## src/rtl/port_fifo_device_pkg.sv

```systemverilog
// Shared constants for the port-bus FIFO responder: register offsets,
// STATUS bit positions and the STATUS packing helper.
package port_fifo_device_pkg;

  localparam int WORD_SIZE_DEF = 16;

  localparam logic [1:0] PORT_OFF_DATA    = 2'd0;
  localparam logic [1:0] PORT_OFF_STATUS  = 2'd1;
  localparam logic [1:0] PORT_OFF_TXCOUNT = 2'd2;
  localparam logic [1:0] PORT_OFF_RXCOUNT = 2'd3;

  localparam int ST_TX_FULL      = 0;
  localparam int ST_TX_EMPTY     = 1;
  localparam int ST_RX_FULL      = 2;
  localparam int ST_RX_EMPTY     = 3;
  localparam int ST_TX_OVERFLOW  = 4;
  localparam int ST_RX_UNDERFLOW = 5;

  function automatic logic [5:0] pack_status(
    input logic tx_full, input logic tx_empty,
    input logic rx_full, input logic rx_empty,
    input logic tx_ovf,  input logic rx_unf
  );
    logic [5:0] s;
    s                  = '0;
    s[ST_TX_FULL]      = tx_full;
    s[ST_TX_EMPTY]     = tx_empty;
    s[ST_RX_FULL]      = rx_full;
    s[ST_RX_EMPTY]     = rx_empty;
    s[ST_TX_OVERFLOW]  = tx_ovf;
    s[ST_RX_UNDERFLOW] = rx_unf;
    return s;
  endfunction

endpackage

```

## src/rtl/port_fifo_device_if.sv

```systemverilog
// CPU port bus plus the TX/RX valid/ready streams of the FIFO responder.
interface port_fifo_device_if
  import port_fifo_device_pkg::*;
#(
  parameter int WORD_SIZE = WORD_SIZE_DEF
);
  logic [WORD_SIZE-1:0] portaddr;
  logic [WORD_SIZE-1:0] portval;
  logic                 portget;
  logic                 portset;
  logic [WORD_SIZE-1:0] portout;
  logic [WORD_SIZE-1:0] tx_data;
  logic                 tx_valid;
  logic                 tx_ready;
  logic [WORD_SIZE-1:0] rx_data;
  logic                 rx_valid;
  logic                 rx_ready;

  modport master (
    output portaddr, portval, portget, portset, tx_ready, rx_data, rx_valid,
    input  portout, tx_data, tx_valid, rx_ready
  );

  modport slave (
    input  portaddr, portval, portget, portset, tx_ready, rx_data, rx_valid,
    output portout, tx_data, tx_valid, rx_ready
  );
endinterface

```

## src/rtl/port_fifo_device_sync_fifo.sv

```systemverilog
// Synchronous FIFO: pushes on full and pops on empty are dropped, and the
// head word is presented combinationally (zero while empty).
module port_fifo_device_sync_fifo #(
  parameter int WIDTH = 16,
  parameter int DEPTH = 4,
  localparam int CW = $clog2(DEPTH) + 1
) (
  input  logic             clk,
  input  logic             rst_n,
  input  logic             i_push,
  input  logic             i_pop,
  input  logic [WIDTH-1:0] i_din,
  output logic [WIDTH-1:0] o_dout,
  output logic             o_full,
  output logic             o_empty,
  output logic [CW-1:0]    o_count
);
  localparam int AW = $clog2(DEPTH);

  logic [WIDTH-1:0] r_mem [DEPTH];
  logic [AW-1:0]    r_wr_ptr;
  logic [AW-1:0]    r_rd_ptr;
  logic [CW-1:0]    r_count;
  logic             w_push;
  logic             w_pop;

  assign o_full  = (r_count == CW'(DEPTH));
  assign o_empty = (r_count == '0);
  assign o_count = r_count;
  assign w_push  = i_push & ~o_full;
  assign w_pop   = i_pop & ~o_empty;
  assign o_dout  = o_empty ? '0 : r_mem[r_rd_ptr];

  // Pointers are AW bits wide, so wrap modulo DEPTH comes for free.
  always_ff @(posedge clk or negedge rst_n) begin
    if (!rst_n) begin
      r_wr_ptr <= '0;
      r_rd_ptr <= '0;
      r_count  <= '0;
    end else begin
      if (w_push) r_wr_ptr <= r_wr_ptr + AW'(1);
      if (w_pop)  r_rd_ptr <= r_rd_ptr + AW'(1);
      case ({w_push, w_pop})
        2'b10:   r_count <= r_count + CW'(1);
        2'b01:   r_count <= r_count - CW'(1);
        default: r_count <= r_count;
      endcase
    end
  end

  always_ff @(posedge clk) begin
    if (w_push) r_mem[r_wr_ptr] <= i_din;
  end

endmodule

```

## src/rtl/port_fifo_device.sv

```systemverilog
// Port-bus responder: decodes a 4-word window, buffers CPU writes in a TX
// FIFO, serves CPU reads from an RX FIFO, and exposes status and counts.
module port_fifo_device
  import port_fifo_device_pkg::*;
#(
  parameter int                   WORD_SIZE = WORD_SIZE_DEF,
  parameter logic [WORD_SIZE-1:0] BASE_ADDR = WORD_SIZE'(16'h0010),
  parameter int                   DEPTH     = 4
) (
  input logic               clk,
  input logic               do_reset_n,
  port_fifo_device_if.slave bus
);
  localparam int CW = $clog2(DEPTH) + 1;

  logic                 w_hit;
  logic [1:0]           w_off;
  logic                 w_rd;
  logic                 w_wr;
  logic                 w_tx_push;
  logic                 w_tx_pop;
  logic                 w_rx_push;
  logic                 w_rx_pop;
  logic                 w_tx_full;
  logic                 w_tx_empty;
  logic                 w_rx_full;
  logic                 w_rx_empty;
  logic [CW-1:0]        w_tx_count;
  logic [CW-1:0]        w_rx_count;
  logic [WORD_SIZE-1:0] w_rx_dout;
  logic [WORD_SIZE-1:0] w_status;
  logic                 r_tx_ovf;
  logic                 r_rx_unf;
  logic [WORD_SIZE-1:0] r_portout;

  assign w_hit = (bus.portaddr[WORD_SIZE-1:2] == BASE_ADDR[WORD_SIZE-1:2]);
  assign w_off = bus.portaddr[1:0];
  assign w_rd  = bus.portget & w_hit;
  assign w_wr  = bus.portset & w_hit;

  assign w_tx_push = w_wr & (w_off == PORT_OFF_DATA);
  assign w_tx_pop  = bus.tx_valid & bus.tx_ready;
  assign w_rx_push = bus.rx_valid & bus.rx_ready;
  assign w_rx_pop  = w_rd & (w_off == PORT_OFF_DATA);

  assign bus.tx_valid = ~w_tx_empty;
  assign bus.rx_ready = ~w_rx_full;
  assign bus.portout  = r_portout;

  assign w_status = WORD_SIZE'(pack_status(w_tx_full, w_tx_empty, w_rx_full,
                                           w_rx_empty, r_tx_ovf, r_rx_unf));

  port_fifo_device_sync_fifo #(.WIDTH(WORD_SIZE), .DEPTH(DEPTH)) u_tx_fifo (
    .clk     (clk),
    .rst_n   (do_reset_n),
    .i_push  (w_tx_push),
    .i_pop   (w_tx_pop),
    .i_din   (bus.portval),
    .o_dout  (bus.tx_data),
    .o_full  (w_tx_full),
    .o_empty (w_tx_empty),
    .o_count (w_tx_count)
  );

  port_fifo_device_sync_fifo #(.WIDTH(WORD_SIZE), .DEPTH(DEPTH)) u_rx_fifo (
    .clk     (clk),
    .rst_n   (do_reset_n),
    .i_push  (w_rx_push),
    .i_pop   (w_rx_pop),
    .i_din   (bus.rx_data),
    .o_dout  (w_rx_dout),
    .o_full  (w_rx_full),
    .o_empty (w_rx_empty),
    .o_count (w_rx_count)
  );

  // All read sources are pre-edge values; an empty RX head reads as zero.
  always_ff @(posedge clk or negedge do_reset_n) begin
    if (!do_reset_n) begin
      r_portout <= '0;
      r_tx_ovf  <= 1'b0;
      r_rx_unf  <= 1'b0;
    end else begin
      if (w_rd) begin
        case (w_off)
          PORT_OFF_DATA:    r_portout <= w_rx_dout;
          PORT_OFF_STATUS:  r_portout <= w_status;
          PORT_OFF_TXCOUNT: r_portout <= WORD_SIZE'(w_tx_count);
          PORT_OFF_RXCOUNT: r_portout <= WORD_SIZE'(w_rx_count);
        endcase
      end
      if (w_wr && (w_off == PORT_OFF_STATUS)) begin
        r_tx_ovf <= 1'b0;
        r_rx_unf <= 1'b0;
      end else begin
        if (w_tx_push && w_tx_full)  r_tx_ovf <= 1'b1;
        if (w_rx_pop  && w_rx_empty) r_rx_unf <= 1'b1;
      end
    end
  end

endmodule

```

## src/flat_wrapper.sv

```systemverilog
// flat-port wrapper written by rule: the top's interface ports become plain ports
module port_fifo_device_flat import port_fifo_device_pkg::*;
#(
  parameter int                   WORD_SIZE = WORD_SIZE_DEF,
  parameter logic [WORD_SIZE-1:0] BASE_ADDR = WORD_SIZE'(16'h0010),
  parameter int                   DEPTH     = 4
)
  (clk, do_reset_n, bus_portaddr, bus_portval, bus_portget, bus_portset, bus_tx_ready, bus_rx_data, bus_rx_valid, bus_portout, bus_tx_data, bus_tx_valid, bus_rx_ready);
  port_fifo_device_if #(.WORD_SIZE(WORD_SIZE)) bus_i ();
  input logic clk;
  input logic do_reset_n;
  input wire logic [$bits(bus_i.portaddr)-1:0] bus_portaddr;
  input wire logic [$bits(bus_i.portval)-1:0] bus_portval;
  input wire logic [$bits(bus_i.portget)-1:0] bus_portget;
  input wire logic [$bits(bus_i.portset)-1:0] bus_portset;
  input wire logic [$bits(bus_i.tx_ready)-1:0] bus_tx_ready;
  input wire logic [$bits(bus_i.rx_data)-1:0] bus_rx_data;
  input wire logic [$bits(bus_i.rx_valid)-1:0] bus_rx_valid;
  output wire logic [$bits(bus_i.portout)-1:0] bus_portout;
  output wire logic [$bits(bus_i.tx_data)-1:0] bus_tx_data;
  output wire logic [$bits(bus_i.tx_valid)-1:0] bus_tx_valid;
  output wire logic [$bits(bus_i.rx_ready)-1:0] bus_rx_ready;
  assign bus_i.portaddr = bus_portaddr;
  assign bus_i.portval = bus_portval;
  assign bus_i.portget = bus_portget;
  assign bus_i.portset = bus_portset;
  assign bus_i.tx_ready = bus_tx_ready;
  assign bus_i.rx_data = bus_rx_data;
  assign bus_i.rx_valid = bus_rx_valid;
  assign bus_portout = bus_i.portout;
  assign bus_tx_data = bus_i.tx_data;
  assign bus_tx_valid = bus_i.tx_valid;
  assign bus_rx_ready = bus_i.rx_ready;
  port_fifo_device #(.WORD_SIZE(WORD_SIZE), .BASE_ADDR(BASE_ADDR), .DEPTH(DEPTH)) u_core (.clk(clk), .do_reset_n(do_reset_n), .bus(bus_i));
endmodule
```

## config.mk

```make
export PLATFORM = asap7
export DESIGN_NAME = port_fifo_device_flat
export DESIGN_NICKNAME = d
export VERILOG_FILES = /design/src/rtl/port_fifo_device_pkg.sv /design/src/rtl/port_fifo_device_if.sv /design/src/rtl/port_fifo_device_sync_fifo.sv /design/src/rtl/port_fifo_device.sv /design/src/flat_wrapper.sv
export SDC_FILE = /design/constraint.sdc
export NUM_CORES = 1
export LEC_CHECK = 0
export BUFFER_PORTS_ARGS = -buffer_cell BUFx3_ASAP7_75t_R
export CAP_MARGIN = 30
export CORE_MARGIN = 1.5
export CORE_UTILIZATION = 43
export CORNER = TC
export CTS_CLUSTER_SIZE = 14
export DETAILED_ROUTE_END_ITERATION = 6
export PLACE_DENSITY = 0.66
export SETUP_SLACK_MARGIN = 30.0
export SYNTH_ARGS = -nofsm -noshare
export SYNTH_HDL_FRONTEND = slang
export SYNTH_SLANG_ARGS = --single-unit
export TNS_END_PERCENT = 10
```

## constraint.sdc

```tcl
# times in ps, capacitances in fF
create_clock -name clk -period 790 [get_ports clk]
set_input_delay 118.5 -clock clk [delete_from_list [all_inputs] [get_ports clk]]
set_output_delay 118.5 -clock clk [all_outputs]
set_load 2 [all_outputs]
```

-- Word-level counts from Yosys, hierarchy flattened
Memory sizes are Yosys's and may differ from the RTL's.
Cells that the tools add are included.
- add/sub/neg operators: 8
- multipliers: 0
- div/mod/pow operators: 0
- magnitude comparators: 0
- equal/unequal tests: 10
- shift-type cells: 0
- mux-type cells: 13
- bitwise logic cells: 14
- reductions and logical operators: 10
- operators with widths (operator ; count):
    $pmux W16 S4 ; 1
    $mux W16 ; 2
    $eq A14 B3 Y1 const B ; 1
    $pmux W3 S2 ; 2
    $and A1 B1 Y1 ; 10
    $add A2 B1 Y2 const B ; 4
    $eq A2 B2 Y1 const B ; 4
    $mux W1 ; 8
    $reduce_bool A2 Y1 ; 4
    $add A3 B1 Y3 const B ; 2
    $eq A2 B1 Y1 const B ; 3
    $eq A3 B3 Y1 const B ; 2
    $logic_not A3 Y1 ; 2
    $sub A3 B1 Y3 const B ; 2
    $not A1 Y1 ; 4
    $logic_and A1 B1 Y1 ; 3
    $logic_not A2 Y1 ; 1
- bits in registers: 32
- bits in latches: 0
- bits in writable memories: 128
- ROM bits: 0
- input bits: 54
- output and inout bits: 34
- word-level logic and storage cells: 66
- memories: 2
- memories (memory ; depth ; bits a word ; rd ports ; clocked after memory_dff ; write ports ; RTL line ; source):
    u_core.u_rx_fifo.r_mem ; 4 ; 16 ; 1 ; 0 ; 1 ; port_fifo_device_sync_fifo.sv:20 ; logic [WIDTH-1:0] r_mem [DEPTH];
    u_core.u_tx_fifo.r_mem ; 4 ; 16 ; 1 ; 0 ; 1 ; port_fifo_device_sync_fifo.sv:20 ;

-- Logic depth before layout (Yosys ltp)
- depth in word-level cells: 6
- gate-level depth with buffers: 8
- gate-level depth less buffers: 5

-- By module
Synthesis repeated with hierarchy kept, for this count alone.
- cells, all modules: 922
- area, all modules: 117.631 sq um
- modules (own cells, without submodules) (module ; times used ; cells each ; area each (sq um) ; seq. area each (sq um)):
    port_fifo_device_sync_fifo (u_core.u_tx_fifo) ; 1 ; 399 ; 50.666 ; 21.316
    port_fifo_device_sync_fifo (u_core.u_rx_fifo) ; 1 ; 380 ; 49.324 ; 21.316
    port_fifo_device ; 1 ; 143 ; 17.642 ; 6.823

-- Worst setup path before layout
No wires, ideal clock.
- kind: input -> register
- from: in bus_portaddr[11]
- to: mem u_core.u_tx_fifo.r_mem[2][10]
- library setup time: 17.5 ps
- data arrival time: 357.9 ps
- data required time: 772.5 ps
- slack: 414.6 ps
- stages: 8
- buffers on the path: 3
- cell sequence: OR4x1 -> OR5x1 -> BUFx6f -> OR5x1 -> BUFx6f -> BUFx12f -> NAND2x1 -> OA21x2
- cells in the longest elaborated chain, start to end: 6
- ends and longest elaborated chain (what ; RTL line ; source):
    start, declared ; flat_wrapper.sv:12 ; input wire logic [$bits(bus_i.portaddr)-1:0] bus_portaddr;
    $eq A14 B3 Y1 ; port_fifo_device.sv:36 ; assign w_hit = (bus.portaddr[WORD_SIZE-1:2] == BASE_ADDR[WORD_SIZE-1:2]);
    $and A1 B1 Y1 ; port_fifo_device.sv:39 ; assign w_wr = bus.portset & w_hit;
    $and A1 B1 Y1 ; port_fifo_device.sv:41 ; assign w_tx_push = w_wr & (w_off == PORT_OFF_DATA);
    $and A1 B1 Y1 ; port_fifo_device_sync_fifo.sv:30 ; assign w_push = i_push & ~o_full;
    $mux W1 ; port_fifo_device_sync_fifo.sv:52 ; if (w_push) r_mem[r_wr_ptr] <= i_din;
    $mux W1 (not written as such) ; port_fifo_device_sync_fifo.sv:52 ;
    end, declared ; port_fifo_device_sync_fifo.sv:20 ;
No other way between the ends.

-- Worst setup path in the final report
- from: reg u_core.u_tx_fifo.r_rd_ptr[1]
- to: out bus_tx_data[13]
- cells in the longest elaborated chain, start to end: 2
- ends and longest elaborated chain (what ; RTL line ; source):
    start, declared ; port_fifo_device_sync_fifo.sv:22 ; logic [AW-1:0] r_rd_ptr;
    start signal, assigned ; port_fifo_device_sync_fifo.sv:42 ; if (w_pop) r_rd_ptr <= r_rd_ptr + AW'(1);
    $mem_v2 Z4 W16 ; - ;
    $mux W16 ; port_fifo_device_sync_fifo.sv:32 ; assign o_dout = o_empty ? '0 : r_mem[r_rd_ptr];
    end, declared ; flat_wrapper.sv:20 ; output wire logic [$bits(bus_i.tx_data)-1:0] bus_tx_data;
No other way between the ends.

==> out/metrics.csv <==
metric;value;unit
fillcell total;1319;
Post-Layout Inst Area;125.8;um2
synthesized instance count;846;
fraction of registers with async set/reset;20.00;%
top cell type's share of synthesized area;33.54;%
ANT cells;0;
Routed Antenna Nets;0;
maximum vdd drop;2759;uV
Clock transition at path regs;21;ps
core area;255.5;um2
Worst Path Arrival;385;ps
first-pass GRT wire length;3.146;mm
commonest cells after routing, fill and taps aside;NAND2x1 (130), DFFHQNx1 (128), INVx1 (101);
wirelength, routed;1.977;mm
Yosys cell types;33;
setup ws final;286.7;ps
hold-fix buffer count after cts;0;
Mapped Area;111.3;um2
DR DRC count;0;
Nets;986;
Post-Layout Cell Count;1063;
share of cells above drive strength 1;33.02;%
DP Area;118.4;um2
Setup crit end kind;output pin;
clk sink count;160;
die area;364.3;um2
post-layout min period;503.3;ps
Initial Util;43.55;%
Rows;59;
CP startpoint kind;flip-flop;
Setup Viol. Count Final;0;
Setup Skew;7.699;ps
Most used DFF post-synth;DFFHQNx1;
max_slew headroom;34.86;%
Area Growth Syn to Fin;13.06;%
Detail Placement HPWL;1.314;mm
vias in the first global route;6346;
Die Span Y;19.09;um
CP max FO;18;
CTS Root Cell;BUFx4;
CTS H-Tree Depth;4;
Clock Latency Late Sink;88;ps
Lkg Pwr;111.1;nW
Die Wd;19.09;um
I/O pin cnt;88;
total track usage;6.624;%
Hold Fails Final Rpt;0;
PostCTS Resize Cnt;0;
max incr delay on CP;111;ps
crit path cell chain;INVx1 -> OA211x2 -> OA21x2 -> BUFx3;
routability cong.;0.5267;
sequential element share of the synthesized area;44.44;%
RSZ-0062 raised after global routing;false;
wire per inst;1.860;um
Via Count;7040;
CTS tree;done;
router iterations before antenna repair;4;
Synth Register Bits;160;
Power Density;7566;mW/mm2
largest buffer count on any clock path;2;
Avg Inst Size Synth;0.1315;um2
IO Port Bufs;87;
placed instance count;1031;
WP data required;672;ps
commonest non-fill, non-tap cell in the layout;NAND2x1;
Final Util;49.24;%
max-slew violation count;0;
Highest Clock Rate;1987;MHz
outcome;finished clean;
post-CTS setup buffers;0;
vias per std cell;6.623;
Placement Setup Slack;358.3;ps
global route overflow;0;
TritonCTS buffer count;17;
critical path class;reg2out;
max_cap viols;0;
YS warnings;1;
final setup TNS;0;ps
worst-margin pin slew;208.4;ps
fin crit share;63.71;%
largest net degree at the start of global routing;67;
cell taking the most area after synthesis;DFFHQNx1;
main area contributors after synthesis;DFFHQNx1 (34%), DFFASRHQNx1 (11%), NAND2x1 (10%), OA21x2 (8.2%), OA211x2 (7.8%);
worst hold path type;in2async;
CP max-delay cell;DFFASRHQNx1;
initial DRC count;119;
-- area by class of cell --
type	instances	area [um2]	area share (%)
Multi-Input combinational cell	523	51.23	40.72
Sequential cell	160	49.46	39.31
Timing Repair Buffer	97	8.486	6.745
Clock buffer	21	4.753	3.778
Inverter	101	4.418	3.511
Tap cell	118	3.441	2.735
Clock inverter	11	2.624	2.086
Tie cell	32	1.400	1.113
-- power breakdown --
part	switching, W	internal [W]	total (W)
registers	0.0000532	0.000329	0.000382
logic	0.000142	0.000179	0.000321
clock network	0.000110	0.000139	0.000248
-- critical path, delay by kind of cell, from the launching register on --
kind,cells,cell delay (ps)
AO/OA/AOI/OAI,2,93
buffers and inverters,2,94
flip-flops,1,111
-- routing by layer --
metal  global-route usage (%)  routed length, um  vias to the layer above
M2                      15.41                829                     3776
M3                      12.83                933                      257
M5                      2.059                 70                        2
M7                          0                  0                        -
M4                      2.107                143                       67
M1                          -                  -                     2938
M6                          0                  0                        0
-- sequential cells by signal, indices dropped and copies added (netlist names) --
register / count
u_core.u_rx_fifo.o_count: 3
u_core.u_rx_fifo.r_rd_ptr: 2
u_core.u_tx_fifo.o_count: 3
u_core.bus.portout: 16
u_core.r_rx_unf: 1
u_core.u_rx_fifo.r_wr_ptr: 2
u_core.u_rx_fifo.r_mem: 64
u_core.r_tx_ovf: 1
u_core.u_tx_fifo.r_mem: 64
u_core.u_tx_fifo.r_wr_ptr: 2
u_core.u_tx_fifo.r_rd_ptr: 2
-- Yosys cell counts (all sizes together) (6+ instances only) --
cell type	number
AND2	6
AND3	12
AO21	88
BUF	61
DFFASRHQN	32
DFFHQN	128
INV	101
NAND2	130
NOR2	72
OA21	89
OA211	74
OR4	8
XNOR2	9
-- stage by stage --
step                power (W)  hold slack [ps]
finish              0.0009519            41.99
global route        0.0009847            40.03
floorplan           0.0006555            56.30
global placement    0.0007121            58.40
CTS                 0.0009587            42.16
detailed placement  0.0007135            58.59
-- worst paths after layout --
| kind | from | to | slack (ps) | cells after the start |
|---|---|---|---|---|
| max in group asynchronous | do_reset_n | u_core.bus.portout[9]$_DFFE_PN0P_ | 712 | 1 |
| worst min-delay path | do_reset_n | u_core.bus.portout[12]$_DFFE_PN0P_ | 42 | 1 |
| worst max register to register | u_core.u_rx_fifo.r_rd_ptr[1]$_DFFE_PN0P_ | u_core.bus.portout[0]$_DFFE_PN0P_ | 429 | 5 |
| min in group clk | bus_rx_data[2] | u_core.u_rx_fifo.r_mem[1][2]$_DFFE_PP_ | 52 | 2 |
| worst min register to register | u_core.r_rx_unf$_DFFE_PN0P_ | u_core.r_rx_unf$_DFFE_PN0P_ | 59 | 1 |
| worst max-delay path | u_core.u_tx_fifo.r_rd_ptr[1]$_DFFE_PN0P_ | bus_tx_data[13] | 287 | 4 |
-- cells by family after synthesis --
logic type             Yosys count  synth area share (%)
AO/OA/AOI/OAI                  267                 24.87
AND/OR/NAND/NOR                246                 19.73
buffers and inverters          162                 9.473
flip-flops                     160                 44.44
XOR/XNOR                        10                 1.441
other                            1               0.03931
No activity file was read; power rests on OpenSTA's default activity.
